**src/rtl/fft_axi_master_if.sv**
```systemverilog
// AXI-style burst channels between the FFT burst master and the FFT core slave port.
interface fft_axi_master_if;
  logic [11:0] AWADDR;
  logic [7:0]  AWLEN;
  logic [2:0]  AWSIZE;
  logic [1:0]  AWBURST;
  logic [1:0]  AWID;
  logic        AWVALID;
  logic        AWREADY;
  logic [15:0] WDATA;
  logic [1:0]  WSTRB;
  logic        WLAST;
  logic        WVALID;
  logic        WREADY;
  logic [1:0]  BID;
  logic        BVALID;
  logic        BREADY;
  logic [11:0] ARADDR;
  logic [7:0]  ARLEN;
  logic [2:0]  ARSIZE;
  logic [1:0]  ARBURST;
  logic [1:0]  ARID;
  logic        ARVALID;
  logic        ARREADY;
  logic [31:0] RDATA;
  logic [1:0]  RID;
  logic        RLAST;
  logic        RVALID;
  logic        RREADY;

  modport master (
    output AWADDR, AWLEN, AWSIZE, AWBURST, AWID, AWVALID, input AWREADY,
    output WDATA, WSTRB, WLAST, WVALID, input WREADY,
    input  BID, BVALID, output BREADY,
    output ARADDR, ARLEN, ARSIZE, ARBURST, ARID, ARVALID, input ARREADY,
    input  RDATA, RID, RLAST, RVALID, output RREADY
  );

  modport slave (
    input  AWADDR, AWLEN, AWSIZE, AWBURST, AWID, AWVALID, output AWREADY,
    input  WDATA, WSTRB, WLAST, WVALID, output WREADY,
    output BID, BVALID, input BREADY,
    input  ARADDR, ARLEN, ARSIZE, ARBURST, ARID, ARVALID, output ARREADY,
    output RDATA, RID, RLAST, RVALID, input RREADY
  );
endinterface

```
**src/rtl/fft_axi_master.sv**
```systemverilog
// Burst master: streams samples into the FFT core with AW/W/B bursts, waits for
// completion, then reads results back with AR/R bursts onto a result stream.
module fft_axi_master #(
  parameter int unsigned MAX_BURST = 256,
  parameter logic [11:0] WR_BASE   = 12'h000,
  parameter logic [11:0] RD_BASE   = 12'h000,
  parameter logic [1:0]  TXN_ID    = 2'b01
) (
  input  logic        clk,
  input  logic        n_Reset,
  input  logic        start,
  input  logic [11:0] cfg_num,
  input  logic        cfg_mac,
  output logic        busy,
  output logic        done,
  output logic        err,
  input  logic        fft_done,
  input  logic [15:0] s_data,
  input  logic        s_valid,
  output logic        s_ready,
  output logic [31:0] m_data,
  output logic        m_valid,
  input  logic        m_ready,
  output logic [11:0] SAMP_NUMBER,
  output logic        MAC_nRADIX,
  fft_axi_master_if.master axi
);

  localparam int unsigned AW = 12;
  localparam int unsigned BW = 9;

  typedef enum logic [2:0] {
    IDLE, WR_ADDR, WR_DATA, WR_RESP, WAIT_FFT, RD_ADDR, RD_DATA, DONE
  } state_e;

  state_e          state_q, state_d;
  logic [AW-1:0]   num_q, num_d;
  logic [AW-1:0]   samp_q, samp_d;
  logic [AW-1:0]   addr_q, addr_d;
  logic [AW-1:0]   rem_q, rem_d;
  logic [BW-1:0]   beats_q, beats_d;
  logic [BW-1:0]   cnt_q, cnt_d;
  logic [7:0]      len_q, len_d;
  logic            mac_q, mac_d;
  logic            busy_q, busy_d;
  logic            done_q, done_d;
  logic            err_q, err_d;
  logic            awvalid_q, awvalid_d;
  logic            arvalid_q, arvalid_d;
  logic            bready_q, bready_d;
  logic            load_burst;
  logic            last_beat_c;
  logic            w_fire_c;
  logic            r_fire_c;

  // Data phases are pure passthrough, gated by state so reset silences them at once
  assign last_beat_c = (cnt_q == (beats_q - BW'(1)));
  assign axi.WVALID  = (state_q == WR_DATA) && s_valid;
  assign s_ready     = (state_q == WR_DATA) && axi.WREADY;
  assign axi.WDATA   = s_data;
  assign axi.WLAST   = (state_q == WR_DATA) && last_beat_c;
  assign axi.WSTRB   = 2'b11;
  assign w_fire_c    = axi.WVALID && axi.WREADY;

  assign m_valid     = (state_q == RD_DATA) && axi.RVALID;
  assign axi.RREADY  = (state_q == RD_DATA) && m_ready;
  assign m_data      = axi.RDATA;
  assign r_fire_c    = m_valid && axi.RREADY;

  assign axi.AWADDR  = addr_q;
  assign axi.AWLEN   = len_q;
  assign axi.AWSIZE  = 3'd1;
  assign axi.AWBURST = 2'b01;
  assign axi.AWID    = TXN_ID;
  assign axi.AWVALID = awvalid_q;
  assign axi.BREADY  = bready_q;
  assign axi.ARADDR  = addr_q;
  assign axi.ARLEN   = len_q;
  assign axi.ARSIZE  = 3'd2;
  assign axi.ARBURST = 2'b01;
  assign axi.ARID    = TXN_ID;
  assign axi.ARVALID = arvalid_q;

  assign busy        = busy_q;
  assign done        = done_q;
  assign err         = err_q;
  assign SAMP_NUMBER = samp_q;
  assign MAC_nRADIX  = mac_q;

  always_comb begin
    state_d    = state_q;
    num_d      = num_q;
    samp_d     = samp_q;
    addr_d     = addr_q;
    rem_d      = rem_q;
    beats_d    = beats_q;
    cnt_d      = cnt_q;
    len_d      = len_q;
    mac_d      = mac_q;
    busy_d     = busy_q;
    done_d     = 1'b0;
    err_d      = err_q;
    awvalid_d  = awvalid_q;
    arvalid_d  = arvalid_q;
    bready_d   = bready_q;
    load_burst = 1'b0;

    case (state_q)
      IDLE: begin
        if (start && (cfg_num != AW'(0))) begin
          num_d      = cfg_num;
          samp_d     = cfg_num;
          mac_d      = cfg_mac;
          err_d      = 1'b0;
          busy_d     = 1'b1;
          addr_d     = WR_BASE;
          rem_d      = cfg_num;
          load_burst = 1'b1;
          awvalid_d  = 1'b1;
          state_d    = WR_ADDR;
        end
      end
      WR_ADDR: begin
        if (axi.AWREADY) begin
          awvalid_d = 1'b0;
          state_d   = WR_DATA;
        end
      end
      WR_DATA: begin
        if (w_fire_c) begin
          cnt_d = cnt_q + BW'(1);
          if (last_beat_c) begin
            bready_d = 1'b1;
            state_d  = WR_RESP;
          end
        end
      end
      WR_RESP: begin
        if (axi.BVALID) begin
          bready_d = 1'b0;
          if (axi.BID != TXN_ID) err_d = 1'b1;
          addr_d = addr_q + AW'({beats_q, 1'b0});
          rem_d  = rem_q - AW'(beats_q);
          if (rem_d != AW'(0)) begin
            load_burst = 1'b1;
            awvalid_d  = 1'b1;
            state_d    = WR_ADDR;
          end else begin
            state_d = WAIT_FFT;
          end
        end
      end
      WAIT_FFT: begin
        if (fft_done) begin
          addr_d     = RD_BASE;
          rem_d      = num_q;
          load_burst = 1'b1;
          arvalid_d  = 1'b1;
          state_d    = RD_ADDR;
        end
      end
      RD_ADDR: begin
        if (axi.ARREADY) begin
          arvalid_d = 1'b0;
          state_d   = RD_DATA;
        end
      end
      RD_DATA: begin
        // The beat counter ends the burst; a misplaced RLAST only flags an error
        if (r_fire_c) begin
          cnt_d = cnt_q + BW'(1);
          if (axi.RID != TXN_ID) err_d = 1'b1;
          if (axi.RLAST != last_beat_c) err_d = 1'b1;
          if (last_beat_c) begin
            addr_d = addr_q + AW'({beats_q, 2'b00});
            rem_d  = rem_q - AW'(beats_q);
            if (rem_d != AW'(0)) begin
              load_burst = 1'b1;
              arvalid_d  = 1'b1;
              state_d    = RD_ADDR;
            end else begin
              done_d  = 1'b1;
              busy_d  = 1'b0;
              state_d = DONE;
            end
          end
        end
      end
      DONE: state_d = IDLE;
      default: state_d = IDLE;
    endcase

    if (load_burst) begin
      beats_d = (rem_d > AW'(MAX_BURST)) ? BW'(MAX_BURST) : BW'(rem_d);
      len_d   = 8'(beats_d - BW'(1));
      cnt_d   = BW'(0);
    end
  end

  always_ff @(posedge clk or negedge n_Reset) begin
    if (!n_Reset) begin
      state_q   <= IDLE;
      num_q     <= '0;
      samp_q    <= '0;
      addr_q    <= '0;
      rem_q     <= '0;
      beats_q   <= '0;
      cnt_q     <= '0;
      len_q     <= '0;
      mac_q     <= 1'b0;
      busy_q    <= 1'b0;
      done_q    <= 1'b0;
      err_q     <= 1'b0;
      awvalid_q <= 1'b0;
      arvalid_q <= 1'b0;
      bready_q  <= 1'b0;
    end else begin
      state_q   <= state_d;
      num_q     <= num_d;
      samp_q    <= samp_d;
      addr_q    <= addr_d;
      rem_q     <= rem_d;
      beats_q   <= beats_d;
      cnt_q     <= cnt_d;
      len_q     <= len_d;
      mac_q     <= mac_d;
      busy_q    <= busy_d;
      done_q    <= done_d;
      err_q     <= err_d;
      awvalid_q <= awvalid_d;
      arvalid_q <= arvalid_d;
      bready_q  <= bready_d;
    end
  end

endmodule
```
**src/flat_wrapper.sv**
```systemverilog
// flat-port wrapper written by rule: the top's interface ports become plain ports
module fft_axi_master_flat 
#(
  parameter int unsigned MAX_BURST = 256,
  parameter logic [11:0] WR_BASE   = 12'h000,
  parameter logic [11:0] RD_BASE   = 12'h000,
  parameter logic [1:0]  TXN_ID    = 2'b01
)
  (clk, n_Reset, start, cfg_num, cfg_mac, busy, done, err, fft_done, s_data, s_valid, s_ready, m_data, m_valid, m_ready, SAMP_NUMBER, MAC_nRADIX, axi_AWADDR, axi_AWLEN, axi_AWSIZE, axi_AWBURST, axi_AWID, axi_AWVALID, axi_AWREADY, axi_WDATA, axi_WSTRB, axi_WLAST, axi_WVALID, axi_WREADY, axi_BID, axi_BVALID, axi_BREADY, axi_ARADDR, axi_ARLEN, axi_ARSIZE, axi_ARBURST, axi_ARID, axi_ARVALID, axi_ARREADY, axi_RDATA, axi_RID, axi_RLAST, axi_RVALID, axi_RREADY);
  fft_axi_master_if axi_i ();
  input  logic clk;
  input  logic n_Reset;
  input  logic start;
  input  logic [11:0] cfg_num;
  input  logic cfg_mac;
  output logic busy;
  output logic done;
  output logic err;
  input  logic fft_done;
  input  logic [15:0] s_data;
  input  logic s_valid;
  output logic s_ready;
  output logic [31:0] m_data;
  output logic m_valid;
  input  logic m_ready;
  output logic [11:0] SAMP_NUMBER;
  output logic MAC_nRADIX;
  output wire logic [$bits(axi_i.AWADDR)-1:0] axi_AWADDR;
  output wire logic [$bits(axi_i.AWLEN)-1:0] axi_AWLEN;
  output wire logic [$bits(axi_i.AWSIZE)-1:0] axi_AWSIZE;
  output wire logic [$bits(axi_i.AWBURST)-1:0] axi_AWBURST;
  output wire logic [$bits(axi_i.AWID)-1:0] axi_AWID;
  output wire logic [$bits(axi_i.AWVALID)-1:0] axi_AWVALID;
  input wire logic [$bits(axi_i.AWREADY)-1:0] axi_AWREADY;
  output wire logic [$bits(axi_i.WDATA)-1:0] axi_WDATA;
  output wire logic [$bits(axi_i.WSTRB)-1:0] axi_WSTRB;
  output wire logic [$bits(axi_i.WLAST)-1:0] axi_WLAST;
  output wire logic [$bits(axi_i.WVALID)-1:0] axi_WVALID;
  input wire logic [$bits(axi_i.WREADY)-1:0] axi_WREADY;
  input wire logic [$bits(axi_i.BID)-1:0] axi_BID;
  input wire logic [$bits(axi_i.BVALID)-1:0] axi_BVALID;
  output wire logic [$bits(axi_i.BREADY)-1:0] axi_BREADY;
  output wire logic [$bits(axi_i.ARADDR)-1:0] axi_ARADDR;
  output wire logic [$bits(axi_i.ARLEN)-1:0] axi_ARLEN;
  output wire logic [$bits(axi_i.ARSIZE)-1:0] axi_ARSIZE;
  output wire logic [$bits(axi_i.ARBURST)-1:0] axi_ARBURST;
  output wire logic [$bits(axi_i.ARID)-1:0] axi_ARID;
  output wire logic [$bits(axi_i.ARVALID)-1:0] axi_ARVALID;
  input wire logic [$bits(axi_i.ARREADY)-1:0] axi_ARREADY;
  input wire logic [$bits(axi_i.RDATA)-1:0] axi_RDATA;
  input wire logic [$bits(axi_i.RID)-1:0] axi_RID;
  input wire logic [$bits(axi_i.RLAST)-1:0] axi_RLAST;
  input wire logic [$bits(axi_i.RVALID)-1:0] axi_RVALID;
  output wire logic [$bits(axi_i.RREADY)-1:0] axi_RREADY;
  assign axi_AWADDR = axi_i.AWADDR;
  assign axi_AWLEN = axi_i.AWLEN;
  assign axi_AWSIZE = axi_i.AWSIZE;
  assign axi_AWBURST = axi_i.AWBURST;
  assign axi_AWID = axi_i.AWID;
  assign axi_AWVALID = axi_i.AWVALID;
  assign axi_i.AWREADY = axi_AWREADY;
  assign axi_WDATA = axi_i.WDATA;
  assign axi_WSTRB = axi_i.WSTRB;
  assign axi_WLAST = axi_i.WLAST;
  assign axi_WVALID = axi_i.WVALID;
  assign axi_i.WREADY = axi_WREADY;
  assign axi_i.BID = axi_BID;
  assign axi_i.BVALID = axi_BVALID;
  assign axi_BREADY = axi_i.BREADY;
  assign axi_ARADDR = axi_i.ARADDR;
  assign axi_ARLEN = axi_i.ARLEN;
  assign axi_ARSIZE = axi_i.ARSIZE;
  assign axi_ARBURST = axi_i.ARBURST;
  assign axi_ARID = axi_i.ARID;
  assign axi_ARVALID = axi_i.ARVALID;
  assign axi_i.ARREADY = axi_ARREADY;
  assign axi_i.RDATA = axi_RDATA;
  assign axi_i.RID = axi_RID;
  assign axi_i.RLAST = axi_RLAST;
  assign axi_i.RVALID = axi_RVALID;
  assign axi_RREADY = axi_i.RREADY;
  fft_axi_master #(.MAX_BURST(MAX_BURST), .WR_BASE(WR_BASE), .RD_BASE(RD_BASE), .TXN_ID(TXN_ID)) u_core (.clk(clk), .n_Reset(n_Reset), .start(start), .cfg_num(cfg_num), .cfg_mac(cfg_mac), .busy(busy), .done(done), .err(err), .fft_done(fft_done), .s_data(s_data), .s_valid(s_valid), .s_ready(s_ready), .m_data(m_data), .m_valid(m_valid), .m_ready(m_ready), .SAMP_NUMBER(SAMP_NUMBER), .MAC_nRADIX(MAC_nRADIX), .axi(axi_i));
endmodule
```
**config.mk**
```make
export PLATFORM = asap7
export DESIGN_NAME = fft_axi_master_flat
export DESIGN_NICKNAME = d
export VERILOG_FILES = /design/src/rtl/fft_axi_master_if.sv /design/src/rtl/fft_axi_master.sv /design/src/flat_wrapper.sv
export SDC_FILE = /design/constraint.sdc
export NUM_CORES = 1
export LEC_CHECK = 0
export BUFFER_PORTS_ARGS = -buffer_cell BUFx2_ASAP7_75t_R
export CELL_PAD_IN_SITES_DETAIL_PLACEMENT = 1
export CELL_PAD_IN_SITES_GLOBAL_PLACEMENT = 2
export CORE_UTILIZATION = 30
export CORNER = BC
export DETAILED_ROUTE_END_ITERATION = 8
export GPL_ROUTABILITY_DRIVEN = 1
export PLACE_DENSITY = 0.81
export SETUP_SLACK_MARGIN = 50.0
export SLEW_MARGIN = 20
export SYNTH_ARGS = -nofsm -noshare
export SYNTH_HDL_FRONTEND = slang
export SYNTH_SLANG_ARGS = --single-unit
```
**constraint.sdc**
```tcl
# times in ps, capacitances in fF
create_clock -name clk -period 430 [get_ports clk]
set_clock_uncertainty 20 [all_clocks]
set_input_delay 129 -clock clk [delete_from_list [all_inputs] [get_ports clk]]
set_output_delay 129 -clock clk [all_outputs]
set_load 5 [all_outputs]
```
**asap7_excerpts/config.mk**
```make
# Excerpt of asap7/config.mk
# A value set with ?= is a default, which the design's own settings replace.
export DONT_USE_CELLS          = *x1p*_ASAP7* *xp*_ASAP7*
export DONT_USE_CELLS          += SDF* ICG*
export IO_PLACER_H             ?= M4
export IO_PLACER_V             ?= M5
export MIN_ROUTING_LAYER       ?= M2
export MIN_CLK_ROUTING_LAYER   ?= M4
export MAX_ROUTING_LAYER       ?= M7
```
**asap7_excerpts/tech.lef**
```lef
# Excerpt of asap7/lef/asap7_tech_1x_201209.lef
LAYER M2
  TYPE ROUTING ;
  DIRECTION HORIZONTAL ;
  WIDTH 0.018 ;
  PITCH 0.045 0.036 ;
END M2
LAYER M3
  TYPE ROUTING ;
  DIRECTION VERTICAL ;
  PITCH 0.036 ;
  WIDTH 0.018 ;
END M3
LAYER M4
  TYPE ROUTING ;
  DIRECTION HORIZONTAL ;
  PITCH 0.048 ;
  WIDTH 0.024 ;
END M4
LAYER M5
  TYPE ROUTING ;
  DIRECTION VERTICAL ;
  PITCH 0.048 ;
  WIDTH 0.024 ;
END M5
LAYER M6
  TYPE ROUTING ;
  DIRECTION HORIZONTAL ;
  PITCH 0.064 ;
  WIDTH 0.032 ;
END M6
LAYER M7
  TYPE ROUTING ;
  DIRECTION VERTICAL ;
  PITCH 0.064 ;
  WIDTH 0.032 ;
  TYPE ROUTING ;
  DIRECTION VERTICAL ;
END M7
# Excerpt of asap7/lef/asap7sc7p5t_28_R_1x_220121a.lef
SITE asap7sc7p5t
  CLASS CORE ;
  SIZE 0.054 BY 0.270 ;
END asap7sc7p5t
```
**asap7_excerpts/setRC.tcl**
```tcl
# Excerpt of asap7/setRC.tcl
# Resistance in kohm and capacitance in fF, per um of wire. Final timing uses extracted values instead.
set_layer_rc -layer M2 -resistance 4.62311E-02 -capacitance 1.84542E-01
set_layer_rc -layer M3 -resistance 3.63251E-02 -capacitance 1.53955E-01
set_layer_rc -layer M4 -resistance 2.03083E-02 -capacitance 1.89434E-01
set_layer_rc -layer M5 -resistance 1.93005E-02 -capacitance 1.71593E-01
set_layer_rc -layer M6 -resistance 1.18619E-02 -capacitance 1.76146E-01
set_layer_rc -layer M7 -resistance 1.25311E-02 -capacitance 1.47030E-01
set_wire_rc -signal -resistance 3.23151E-02 -capacitance 1.73323E-01
set_wire_rc -clock -resistance 5.13971E-02 -capacitance 1.44549E-01
```
**asap7_excerpts/cells.lib**
```liberty
/* Parts of the Liberty data used for synthesis and timing (excerpt, values as in the source). It
   holds, for a selection of cell families, the type with the most total area after synthesis of the
   first run. It also covers part of the worst setup path after layout of the first run. Some of
   that path's arcs have their delay table, in full. Where several tables fit an arc's edges, the
   slowest sets its delay; tables that set no delay on this path are left out. The other tables are
   samples, cut to their first index points. Units and nominal conditions, the same in each file,
   are given once. Everything else is left out. */
/* asap7/lib/NLDM/asap7sc7p5t_AO_RVT_FF_nldm_211120.lib.gz */
library (asap7sc7p5t_AO_RVT_FF_nldm_211120) {
  delay_model : table_lookup;
  capacitive_load_unit (1,ff);
  leakage_power_unit : "1pW";
  time_unit : "1ps";
  voltage_unit : "1V";
  nom_temperature : 0;
  nom_voltage : 0.77;
  operating_conditions (PVT_0P77V_0C) {
    process : 1;
    temperature : 0;
    voltage : 0.77;
  }
  lu_table_template (delay_template_7x7_x1) {
    variable_1 : input_net_transition;
    variable_2 : total_output_net_capacitance;
  }
  cell (AOI211x1_ASAP7_75t_R) {
    area : 0.17496;
    pin (Y) {
      direction : output;
      function : "(!A1 * !B * !C) + (!A2 * !B * !C)";
      max_capacitance : 46.08;
      timing () {
        related_pin : "C";
        timing_sense : negative_unate;
        timing_type : combinational;
        when : "(!A1 * A2 * !B)";
        cell_fall (delay_template_7x7_x1) {
          index_1 ("5, 10, 20, 40, 80, 160, 320");
          index_2 ("0.72, 1.44, 2.88, 5.76, 11.52, 23.04, 46.08");
          values ( \
            "5.91974, 7.70586, 11.1809, 17.9548, 31.2752, 57.9034, 111.116", \
            "7.34189, 9.24734, 12.6983, 19.5069, 32.8866, 59.4755, 112.73", \
            "9.2565, 11.7514, 15.8443, 22.7371, 36.0375, 62.5882, 115.704", \
            "11.756, 15.0769, 20.4649, 28.8165, 42.3851, 68.9873, 122.074", \
            "14.9784, 19.3824, 26.5293, 37.6403, 54.6691, 82.1073, 134.761", \
            "19.1401, 24.8766, 34.3059, 49.1067, 71.6485, 106.541, 161.153", \
            "24.0167, 31.6425, 44.0123, 63.6113, 93.5667, 139.654, 209.529" \
          );
        }
      }
    }
    pin (A1) {
      direction : input;
      capacitance : 0.91577;
      rise_capacitance : 0.9071;
      fall_capacitance : 0.91577;
    }
    pin (A2) {
      direction : input;
      capacitance : 0.997;
      rise_capacitance : 0.981187;
      fall_capacitance : 0.997;
    }
    pin (B) {
      direction : input;
      capacitance : 0.975073;
      rise_capacitance : 0.958762;
      fall_capacitance : 0.975073;
    }
    pin (C) {
      direction : input;
      capacitance : 1.05968;
      rise_capacitance : 1.05968;
      fall_capacitance : 1.05803;
    }
  }
}
/* asap7/lib/NLDM/asap7sc7p5t_INVBUF_RVT_FF_nldm_220122.lib.gz */
library (asap7sc7p5t_INVBUF_RVT_FF_nldm_211120) {
  cell (BUFx2_ASAP7_75t_R) {
    area : 0.0729;
    leakage_power () {
      value : 86.9786;
    }
    pin (Y) {
      direction : output;
      function : "A";
      max_capacitance : 92.16;
    }
    pin (A) {
      direction : input;
      capacitance : 0.577042;
      rise_capacitance : 0.577042;
      fall_capacitance : 0.576706;
    }
  }
  cell (INVx1_ASAP7_75t_R) {
    area : 0.04374;
    leakage_power () {
      value : 32.6162;
    }
    pin (Y) {
      direction : output;
      function : "!A";
      max_capacitance : 46.08;
    }
    pin (A) {
      direction : input;
      capacitance : 0.683716;
      rise_capacitance : 0.683678;
      fall_capacitance : 0.683716;
    }
  }
}
/* asap7/lib/NLDM/asap7sc7p5t_SIMPLE_RVT_FF_nldm_211120.lib.gz */
library (asap7sc7p5t_SIMPLE_RVT_FF_nldm_250407) {
  cell (XNOR2x2_ASAP7_75t_R) {
    area : 0.16038;
    cell_leakage_power : 154.365;
    leakage_power () {
      value : 154.365;
    }
    pin (Y) {
      direction : output;
      function : "(A * B) + (!A * !B)";
      max_capacitance : 92.16;
    }
    pin (A) {
      direction : input;
      capacitance : 1.08224;
      rise_capacitance : 1.07583;
      fall_capacitance : 1.08224;
    }
    pin (B) {
      direction : input;
      capacitance : 1.01434;
      rise_capacitance : 1.01434;
      fall_capacitance : 0.918217;
    }
  }
}
/* asap7/lib/NLDM/asap7sc7p5t_SEQ_RVT_FF_nldm_220123.lib */
library (asap7sc7p5t_SEQ_RVT_FF_nldm_220123) {
  lu_table_template (delay_template_7x7) {
    variable_1 : input_net_transition;
    variable_2 : total_output_net_capacitance;
  }
  power_lut_template (passive_power_template_7x1) {
    variable_1 : input_transition_time;
  }
  cell (DFFASRHQNx1_ASAP7_75t_R) {
    area : 0.37908;
    leakage_power () {
      value : 190.671;
    }
    pin (QN) {
      direction : output;
      function : "IQN";
      max_capacitance : 46.08;
      timing () {
        related_pin : "CLK";
        timing_sense : non_unate;
        timing_type : rising_edge;
        cell_rise (delay_template_7x7) {
          index_1 ("5, 10, 20, 40, 80, 160, 320");
          index_2 ("0.72, 1.44, 2.88, 5.76, 11.52, 23.04, 46.08");
          values ( \
            "36.9439, 40.4758, 46.3054, 55.9834, 72.4464, 103.23, 163.707", \
            "38.459, 42.001, 47.8334, 57.5094, 74.0094, 104.727, 165.441", \
            "41.1668, 44.7092, 50.5411, 60.2201, 76.7139, 107.432, 168.159", \
            "45.1073, 48.6359, 54.4694, 64.1477, 80.6348, 111.372, 172.001", \
            "50.24, 53.786, 59.6159, 69.2883, 85.7843, 116.456, 177.253", \
            "56.9003, 60.432, 66.263, 75.9417, 92.3965, 123.158, 183.723", \
            "64.9872, 68.507, 74.3301, 83.9773, 100.474, 131.281, 191.669" \
          );
        }
      }
    }
    pin (CLK) {
      direction : input;
      capacitance : 0.503152;
      rise_capacitance : 0.503152;
      fall_capacitance : 0.502958;
      internal_power () {
        when : "(!D * !RESETN * !SETN * !QN)";
        rise_power (passive_power_template_7x1) {
          index_1 ("5, 10");
          values ( \
            "0.3345, 0.32966" \
          );
        }
      }
    }
    pin (D) {
      direction : input;
      capacitance : 0.623429;
      rise_capacitance : 0.623429;
      fall_capacitance : 0.620511;
    }
    pin (RESETN) {
      direction : input;
      capacitance : 0.802909;
      rise_capacitance : 0.802909;
      fall_capacitance : 0.800303;
    }
    pin (SETN) {
      direction : input;
      capacitance : 1.16446;
      rise_capacitance : 1.16211;
      fall_capacitance : 1.16446;
    }
    ff (IQN,IQNN) {
      clear : "!SETN";
      clocked_on : "CLK";
      next_state : "!D";
      preset : "!RESETN";
    }
  }
}
```
Word level (Yosys, flattened, before mapping)
Cells that the tools add are included.
Cells by class
  add/subtract/negate cells: 6
  multiply operators: 0
  div/mod/pow operators: 0
  magnitude comparators: 1
  equality and inequality tests: 27
  shifts and indexed selects: 0
  muxes and demuxes: 65
  bitwise operators: 0
  reductions and logical operators: 27
Operators with widths (number)
  $mux W12: 10
  $pmux W12 S4: 2
  $mux W9: 4
  $mux W1: 30
  $mux W3: 10
  $pmux W3 S8: 1
  $reduce_bool A12 Y1: 2
  $ne A2 B1 Y1 const B: 9
  $pmux W9 S2: 1
  $reduce_and A6 Y1: 3
  $add A12 B10 Y12: 1
  $add A12 B11 Y12: 1
  $eq A3 B3 Y1 const B: 4
  $gt A12 B9 Y1 const B: 1
  $ne A2 B2 Y1 const B: 6
  $reduce_bool A3 Y1: 4
  $sub A12 B9 Y12: 1
  $reduce_and A5 Y1: 2
  $add A9 B1 Y9 const B: 1
  $eq A9 B9 Y1: 1
  $pmux W1 S3: 3
  $reduce_and A9 Y1: 1
  $sub A9 B1 Y9 const B: 1
  $logic_and A1 B1 Y1: 8
  15 further kinds: 19
Storage, ports and cells
  register bits: 72
  latch bits: 0
  memory bits (writable): 0
  memory bits (read-only): 0
  input bits: 77
  output and inout port bits: 128
  logic and storage cells: 140
  memories kept: 0

Longest topological paths before layout
Gate-level depths: netlist of the first run.
  word-level depth: 8
  gate-level depth with buffers: 18
  mapped depth without buffers: 16

Least setup slack after synthesis of the first run
No wires, ideal clock.
  kind: register to register
  start: reg u_core.beats_q[0]
  end: reg u_core.beats_q[0]
  library setup time: 6.0 ps
  arrival: 425.5 ps
  data required time: 404.0 ps
  path slack: -21.5 ps
  cell stages (with the launch flop): 18
  buffers on the path: 2
  period minus slack after synthesis: 451.5 ps
  cell sequence: DFFASRHQNx1 > BUFx2 > INVx1 > AND2x2 > FAx1 > INVx1 > FAx1 > FAx1 > MAJx2 > MAJx2 > MAJx2 > MAJx2 > XNOR2x2 > AND4x1 > OA211x2 > BUFx3 > AOI211x1 > AO22x1
On the way
  longest elaborated chain between the ends: 7
  elaborated cells on any way between the ends: 15
  classes of those cells: 2 x add/sub; 1 x order compare; 1 x eq/ne; 10 x mux; 1 x reduce/logical
RTL lines
  start, declared: line fft_axi_master.sv:41  | logic [BW-1:0] beats_q, beats_d;
  start signal, assigned: line fft_axi_master.sv:223  | beats_q <= beats_d;
  $sub A9 B1 Y9: line fft_axi_master.sv:57  | assign last_beat_c = (cnt_q == (beats_q - BW'(1)));
  $eq A9 B9 Y1: line fft_axi_master.sv:57
  $mux W12: line fft_axi_master.sv:174  | if (last_beat_c) begin
  $mux W12: line fft_axi_master.sv:170  | if (r_fire_c) begin
  $pmux W12 S4: line fft_axi_master.sv:108  | case (state_q)
  $gt A12 B9 Y1: line fft_axi_master.sv:194  | beats_d = (rem_d > AW'(MAX_BURST)) ? BW'(MAX_BURST) : BW'(rem_d);
  $mux W9: line fft_axi_master.sv:194
Parallel ways exist; a longest one is shown, timed or not.
A chain may end at the register's enable or synchronous reset.

Worst setup path in the final report of the first run
  start: reg u_core.beats_q[0]
  end: reg u_core.len_q[4], in the netlist u_core.axi.ARLEN[4]
On the way
  longest elaborated chain between the ends: 8
  elaborated cells on any way between the ends: 16
  classes of those cells: 3 x add/sub; 1 x order compare; 1 x eq/ne; 10 x mux; 1 x reduce/logical
RTL lines
  $sub A9 B1 Y9: line fft_axi_master.sv:57
  $eq A9 B9 Y1: line fft_axi_master.sv:57
  $mux W12: line fft_axi_master.sv:174
  $mux W12: line fft_axi_master.sv:170
  $pmux W12 S4: line fft_axi_master.sv:108
  $gt A12 B9 Y1: line fft_axi_master.sv:194
  $mux W9: line fft_axi_master.sv:194
  $sub A8 B1 Y8: line fft_axi_master.sv:195  | len_d = 8'(beats_d - BW'(1));
  end signal, assigned: line fft_axi_master.sv:225  | len_q <= len_d;
  end, declared: line fft_axi_master.sv:43  | logic [7:0] len_q, len_d;
Parallel ways exist; a longest one is shown, timed or not.

Use of the excerpt's cells after synthesis of the first run
Cells by type
  DFFASRHQNx1: number 71, area of all instances 26.915 µm²
  BUFx2: number 103, area of all instances 7.509 µm²
  XNOR2x2: number 32, area of all instances 5.132 µm²
  INVx1: number 85, area of all instances 3.718 µm²
  AOI211x1: number 3, area of all instances 0.525 µm²
  other types (43): number 342, area of all instances 38.462 µm²
  all cells: number 636, area of all instances 82.260 µm²

Slew, load and delay along the final worst setup path of the first run
Loads are pin plus wire capacitance. Wire resistance can move a delay away from a plain table lookup.
Launch
  kind: register to register
  clock arrival at the launching flip-flop: 47.6 ps
Arc by arc
  DFFASRHQNx1: pins CLK->QN, edges rise->rise, input wire delay 0.0 ps, slew at the input 16.9 ps, fanout 2, output load 2.17 fF, arc delay 46.8 ps
  BUFx3: pins A->Y, edges rise->rise, input wire delay 0.1 ps, slew at the input 23.3 ps, fanout 1, output load 2.00 fF, arc delay 17.0 ps
  INVx3: pins A->Y, edges rise->fall, input wire delay 0.1 ps, slew at the input 7.9 ps, fanout 2, output load 2.41 fF, arc delay 5.3 ps
  AND2x4: pins B->Y, edges fall->fall, input wire delay 0.4 ps, slew at the input 6.6 ps, fanout 2, output load 2.37 fF, arc delay 13.5 ps
  FAx1: pins CI->CON, edges fall->rise, input wire delay 0.1 ps, slew at the input 6.8 ps, fanout 1, output load 0.76 fF, arc delay 14.2 ps
  INVx1: pins A->Y, edges rise->fall, input wire delay 0.0 ps, slew at the input 29.8 ps, fanout 1, output load 1.80 fF, arc delay 12.7 ps
  FAx1: pins CI->CON, edges fall->rise, input wire delay 0.1 ps, slew at the input 16.1 ps, fanout 2, output load 3.04 fF, arc delay 29.0 ps
  FAx1: pins CI->CON, edges rise->fall, input wire delay 0.4 ps, slew at the input 50.7 ps, fanout 2, output load 2.06 fF, arc delay 28.3 ps
  MAJx2: pins C->Y, edges fall->fall, input wire delay 0.1 ps, slew at the input 36.9 ps, fanout 1, output load 1.49 fF, arc delay 26.6 ps
  MAJx2: pins C->Y, edges fall->fall, input wire delay 0.2 ps, slew at the input 10.0 ps, fanout 2, output load 2.47 fF, arc delay 22.6 ps
  MAJx2: pins C->Y, edges fall->fall, input wire delay 0.2 ps, slew at the input 12.3 ps, fanout 1, output load 1.18 fF, arc delay 20.9 ps
  MAJx2: pins C->Y, edges fall->fall, input wire delay 0.1 ps, slew at the input 8.5 ps, fanout 1, output load 1.09 fF, arc delay 19.8 ps
  XNOR2x2: pins B->Y, edges fall->rise, input wire delay 0.1 ps, slew at the input 8.3 ps, fanout 2, output load 2.28 fF, arc delay 22.4 ps
  AND4x2: pins B->Y, edges rise->rise, input wire delay 0.4 ps, slew at the input 11.6 ps, fanout 3, output load 3.28 fF, arc delay 30.2 ps
  OA211x2: pins A1->Y, edges rise->rise, input wire delay 0.5 ps, slew at the input 18.2 ps, fanout 4, output load 4.83 fF, arc delay 28.5 ps
  AOI211x1: pins C->Y, edges rise->fall, input wire delay 1.2 ps, slew at the input 22.2 ps, fanout 5, output load 4.08 fF, arc delay 18.9 ps
  BUFx3: pins A->Y, edges fall->fall, input wire delay 1.1 ps, slew at the input 46.8 ps, fanout 3, output load 3.53 fF, arc delay 24.8 ps
  AOI221x1: pins B2->Y, edges fall->rise, input wire delay 0.4 ps, slew at the input 10.8 ps, fanout 1, output load 0.94 fF, arc delay 12.1 ps
At the end point
  arrival: 447.0 ps
  data required time: 444.7 ps
  path slack: -2.3 ps

==> flow_summary_export.csv, run 1 <==
group,metric,value,unit
outcome,status,"finished with violations",
outcome,violations,"negative setup slack",
cells_and_area,drive_above_1_share,44.40,%
placed_design,place_area,91.96,µm²
power,totalPowerFinal,2371,µW
worst_setup_path,slowest_delay,47,ps
global_routing,grt_start_max_net_pins,45,
sta,slew_headroom,51.36,%
worst_setup_path,cp.arrival,447,ps
worst_setup_path,path_max_fanout,5,
cells_and_area,fillers,1616,
floorplanning,start_util,30.23,%
cells_and_area,area_growth,19.07,%
logic_synthesis,avgSynthCellArea,0.1293,µm²
floorplanning,die_w,18.56,µm
route,drt_iter0_markers,143,
logic_synthesis,ys_types,48,
placed_design,place_ws,-13.30,ps
route,routed_wirelength,2.050,mm
route,detail_route.wl_per_cell,2.236,µm
logic_synthesis,yosys_most_used_dff,"DFFASRHQNx1",
power,ir_drop,6.852,mV
worst_setup_path,crit_type,"reg -> reg",
cells_and_area,antennaDiodeCount,0,
worst_setup_path,start_kind,"flop",
logic_synthesis,yosysSeqAreaShare,32.72,%
worst_setup_path,path_cells,"BUFx3, INVx3, AND2x4, FAx1, INVx1, FAx1, FAx1, MAJx2, MAJx2, MAJx2, MAJx2, XNOR2x2, AND4x2, OA211x2, AOI211x1, BUFx3, AOI221x1",
floorplanning,io_pins,205,
logic_synthesis,ys_seq_elements,71,
sta,max_freq,2313,MHz
cells_and_area,final_area,97.95,µm²
sta,rsz0062_at_grt,"true",
clock_tree,cts_root_buffer,"BUFx4",
cells_and_area,ff_latch_area,26.91,µm²
clock_tree,path_clk_slew,17,ps
worst_setup_path,path_buf_inv,4,
logic_synthesis,syn-cell-area,82.26,µm²
global_routing,grt_first_pass_wirelength,3.125,mm
global_routing,grt_usage,7.260,%
logic_synthesis,synth_compound_area_share,19.83,%
floorplanning,die-area,344.4,µm²
sta,drv_slew,0,
route,vias_per_cell,6.784,
logic_synthesis,synth_comb_area_leader,"compound AO/OA/AOI/OAI gates",
placed_design,gp_congestion,0.5622,
cells_and_area,final_cells,917,
hold_path,hold_path_class,"reg -> reg",
route,first_pass_iters,4,
global_routing,overflow,0,
logic_synthesis,yosysTopAreaCell,"DFFASRHQNx1",
floorplanning,row_count,61,
sta,tightestPinTransition,155.6,ps
sta,setup_viol,4,
sta,setup_slack,-2.321,ps
worst_setup_path,cp_top_family,"adder cells",
logic_synthesis,synth-xor-area-share,8.773,%
cells_and_area,num-nets-final,878,
route,drtAntennaViolNets,0,
worst_setup_path,cpMaxStageDelayCell,"DFFASRHQNx1",
cells_and_area,multi_input_comb_area,43.26,µm²
clock_tree,cts_buffers,9,
worst_setup_path,cp-end-kind,"flop",
clock_tree,clk_latency,50,ps
run,max_cap_viol_count,0,
placed_design,port_buffers,90,
floorplanning,core,272.2,µm²
sta,period_share,100.5,%
route,vias,6221,
logic_synthesis,synthTopCellsByArea,"DFFASRHQNx1 (33%), BUFx2 (9.1%), XNOR2x2 (6.2%)",
worst_setup_path,cp.required,445,ps
logic_synthesis,synth_simple_gate_area_share,16.54,%
clock_tree,clockBufferDepth,2,
clock_tree,cts-htree-levels,3,
floorplanning,die_h,18.56,µm
power,power_density,24210,nW/µm²
logic_synthesis,synth_top_cell_area_share,32.72,%
logic_synthesis,yosys_warnings,1,
placed_design,dp.cells,871,
placed_design,dp_hpwl,1.603,mm
worst_setup_path,cpMostUsedCell,"MAJx2",
logic_synthesis,async_flop_share,100.0,%
logic_synthesis,synthCells,636,
route,drc,0,
clock_tree,cts_tree,"done",
sta,final_hold_viol_count,0,
power,p_leak,0.05937,µW
sta,min_period,432.3,ps
clock_tree,clock_sinks,71,
global_routing,grt_pass1_vias,5832,
logic_synthesis,synth_fa_ha_area_share,6.398,%
sta,hold_ws,19.29,ps
## power breakdown
part / switching (µW) / leakage, µW / internal [µW]
Sequential: 99.8 / 0.00782 / 342
Combinational: 858 / 0.0501 / 877
Clock: 105 / 0.00148 / 89.0
## logic make-up (layout without fill, tap and decap cells)
| group | after synthesis | count (layout) |
|---|---|---|
| adders and majority gates | 34 | 34 |
| and+or+nand+nor | 144 | 144 |
| xor gates and xnor gates | 45 | 45 |
| other | 2 | 89 |
| AOI/OAI and AO/OA | 139 | 139 |
| DFF | 71 | 71 |
| buffers and inverters | 201 | 273 |
## sequential cells by signal, indices dropped and copies added, names as in the netlist, 3 cells and up
| register | flops |
|---|---|
| u_core.cnt_q | 9 |
| u_core.state_q | 3 |
| u_core.beats_q | 9 |
| u_core.rem_q | 12 |
| u_core.axi.ARLEN | 8 |
| u_core.axi.ARADDR | 11 |
| u_core.num_q | 12 |
## cell usage in the layout, fill, tap and decap left out, types with 17 or more instances in the layout
master | synthesis | final
AND2x2 | 30 | 22
AND3x1 | 31 | 30
AO21x1 | 39 | 39
BUFx2 | 103 | 89
BUFx3 | 5 | 69
DFFASRHQNx1 | 71 | 71
INVx1 | 85 | 82
MAJx2 | 23 | 23
NAND2x1 | 30 | 30
OA21x2 | 23 | 23
OR3x1 | 17 | 17
TIEHIx1 | 1 | 79
XNOR2x2 | 32 | 32
## synth_stat cells, types with 13 or more instances
cell type / count
AND2x2: 30
OAI21x1: 14
OA21x2: 23
AO21x1: 39
DFFASRHQNx1: 71
OR3x1: 17
XNOR2x2: 32
XOR2x2: 13
INVx1: 85
BUFx2: 103
AND3x1: 31
NAND2x1: 30
MAJx2: 23
## area by class of cell
class	instances	share of cell area (%)
Clock buffer	11	1.414
Inverter	85	3.885
Clock inverter	5	0.4614
Timing Repair Buffer	172	14.99
Tie cell	89	3.974
Sequential cell	71	27.48
Tap cell	122	3.632
Multi-Input combinational cell	362	44.16
## through the flow
step / TNS, ps / util, %
floorplan: -80.52 / -
global placement: -43.79 / 33.79
detailed placement: -83.97 / 33.79
CTS: 0 / 35.26
global route: -55.14 / 35.99
finish: -4.663 / 35.99
## routing by layer
layer / vias up / GRT usage (%) / wire (µm) / share of wire, %
M1: 2249 / - / - / -
M5: 10 / 2.011 / 69 / 3.4
M4: 150 / 2.194 / 174 / 8.5
M2: 3480 / 17.13 / 833 / 41
M7: - / 0 / 0 / 0
M3: 332 / 14.21 / 973 / 47
M6: 0 / 0.09017 / 1 / 0.049
## worst paths after layout
path	start	end	slack (ps)	cells past startpoint
min in group asynchronous	n_Reset	u_core.axi.ARADDR[11]	87	1
worst max register to register	u_core.beats_q[0]	u_core.axi.ARLEN[4]	-2	17
worst min register to register	u_core.busy	u_core.busy	19	1
worst min-delay path	u_core.busy	u_core.busy	19	1
worst max-delay path	u_core.beats_q[0]	u_core.axi.ARLEN[4]	-2	17
max in group asynchronous	n_Reset	u_core.busy	223	2
## timing repair
item	CTS	global route
hold buffers	0	0
setup endpoints to repair	35	36
gates resized for setup	22	11
setup buffers	14	15
pin swaps	18	18
cloned	1	0
Power figures use the tool's default switching activity.
==> run 2: changes to the inputs <==
--- a/config.mk
+++ b/config.mk
@@ -5,9 +5,10 @@
 export SDC_FILE = /design/constraint.sdc
 export NUM_CORES = 1
 export LEC_CHECK = 0
-export BUFFER_PORTS_ARGS = -buffer_cell BUFx2_ASAP7_75t_R
+export BUFFER_PORTS_ARGS = -buffer_cell BUFx4_ASAP7_75t_R
 export CELL_PAD_IN_SITES_DETAIL_PLACEMENT = 1
 export CELL_PAD_IN_SITES_GLOBAL_PLACEMENT = 2
+export CORE_ASPECT_RATIO = 1.4
 export CORE_UTILIZATION = 30
 export CORNER = BC
 export DETAILED_ROUTE_END_ITERATION = 8
==> flow_summary_export.csv, run 2 (synthesis results as in run 1) <==
group,metric,value,unit
outcome,status,"finished clean",
worst_setup_path,crit_path_start,"u_core.beats_q[0]",
cells_and_area,layout_commonest_cell,"BUFx4",
sta,setup_viol,0,
worst_setup_path,start_kind,"flop",
floorplanning,die_h,21.59,µm
power,ir_drop,4.448,mV
worst_setup_path,cp.arrival,275,ps
sta,slew_headroom,39.47,%
power,p_leak,0.06283,µW
global_routing,overflow,0,
sta,tightestPinTransition,193.7,ps
clock_tree,clockBufferDepth,2,
hold_path,hold_path_class,"reg -> reg",
worst_setup_path,cp.required,281,ps
floorplanning,io_pins,205,
placed_design,place_ws,-8.096,ps
route,drt_iter0_markers,156,
floorplanning,die-area,345.3,µm²
cells_and_area,area_growth,23.06,%
route,m2_length,721,µm
sta,min_period,424.1,ps
clock_tree,cts_buffers,9,
global_routing,grt_usage,7.465,%
cells_and_area,final_cell_mix,"BUFx4 (98), INVx1 (81), TIEHIx1 (79), DFFASRHQNx1 (71), BUFx3 (66)",
clock_tree,path_clk_slew,17,ps
route,vias,6219,
global_routing,grt_pass1_vias,6025,
clock_tree,hold_buffers,0,
clock_tree,clock_sinks,71,
run,max_cap_viol_count,0,
route,dr_wl_m3,1.171,mm
route,vias_per_cell,6.623,
placed_design,gp_congestion,0.5517,
sta,drv_slew,0,
sta,rsz0062_at_grt,"true",
floorplanning,core,270.8,µm²
floorplanning,row_count,72,
clock_tree,clk_latency,49,ps
clock_tree,cts-htree-levels,3,
worst_setup_path,reg2reg_from,"u_core.beats_q[0]",
route,detail_route.wl_per_cell,2.248,µm
clock_tree,cts_root_buffer,"BUFx4",
route,drtAntennaViolNets,0,
placed_design,place_area,95.60,µm²
route,routed_wirelength,2.111,mm
floorplanning,die_w,15.99,µm
placed_design,port_buffers,90,
global_routing,grt_start_max_net_pins,72,
sta,period_share,98.64,%
cells_and_area,num-nets-final,878,
sta,setup_slack,5.853,ps
route,drc,0,
route,first_pass_iters,3,
clock_tree,cts_tree,"done",
power,power_density,24220,nW/µm²
cells_and_area,drive_above_1_share,44.78,%
route,dr_wl_m4,141,µm
floorplanning,start_util,30.37,%
cells_and_area,antennaDiodeCount,0,
worst_setup_path,path_max_fanout,6,
cells_and_area,final_area,101.2,µm²
sta,final_hold_viol_count,0,
global_routing,grt_first_pass_wirelength,3.213,mm
sta,max_freq,2358,MHz
worst_setup_path,crit_type,"reg -> out",
hold_path,hp-start,"u_core.busy",
worst_setup_path,cp-end-kind,"output port",
placed_design,dp_hpwl,1.720,mm
cells_and_area,fillers,1630,
[run 2: timing repair]
item / 4_1_cts / 5_1_grt
pin swaps: 21 / 20
setup buffers: 16 / 9
resized for setup: 23 / 14
setup endpoints to repair: 37 / 39
[run 2: worst paths after layout]
kind,endpoint,slack [ps],cells after the start
max,axi_WLAST,6,8
min,u_core.busy,20,1
max reg2reg,u_core.beats_q[6],6,17
min reg2reg,u_core.busy,20,1
max in group asynchronous,u_core.state_q[2],257,1
min in group asynchronous,u_core.num_q[10],73,1
[run 2: critical path: stages, from the launching register on]
cell and delay [ps]:
DFFASRHQNx1 52, BUFx6f 19, AND4x2 30, AND3x2 25
XNOR2x2 27, OA21x2 15, AND2x4 18, AND3x4 23
BUFx6f 14
[run 2: layout make-up]
| cell class | instances | area [µm²] | share of cell area, % |
|---|---|---|---|
| inverters | 85 | 3.820 | 3.774 |
| multi-input cells | 362 | 43.27 | 42.75 |
| tie cells | 89 | 3.893 | 3.846 |
| repair buffers | 172 | 17.34 | 17.13 |
| well taps | 144 | 4.199 | 4.148 |
| flip-flops and latches | 71 | 26.91 | 26.59 |
| clock buffers | 14 | 1.648 | 1.628 |
| clock inverters | 2 | 0.1458 | 0.1440 |
[run 2: layer usage]
layer  GRT usage [%]  up-vias  share of wire, %
M1                 -     2249                 -
M2             14.01     3558                34
M3             17.43      248                55
M4             2.232      162               6.7
M5             2.241        2               3.6
M6           0.01800        0                 0
M7                 0        -                 0
[run 2: through the flow]
step	hold slack, ps	power (µW)	setup TNS (ps)	std cells	util, %
global placement	19.86	2163	-20.91	898	35.30
floorplan	17.07	1861	-80.52	723	-
detailed placement	19.93	2173	-48.02	898	35.30
global route	21.53	2538	-39.53	939	37.38
CTS	20.10	2430	0	930	36.81
finish	19.54	2452	0	939	37.38
[run 2: power breakdown]
part           total (µW)  switching [µW]  internal, µW
clock network         186            91.2          94.4
registers             442            99.3           343
logic                1820             876           948
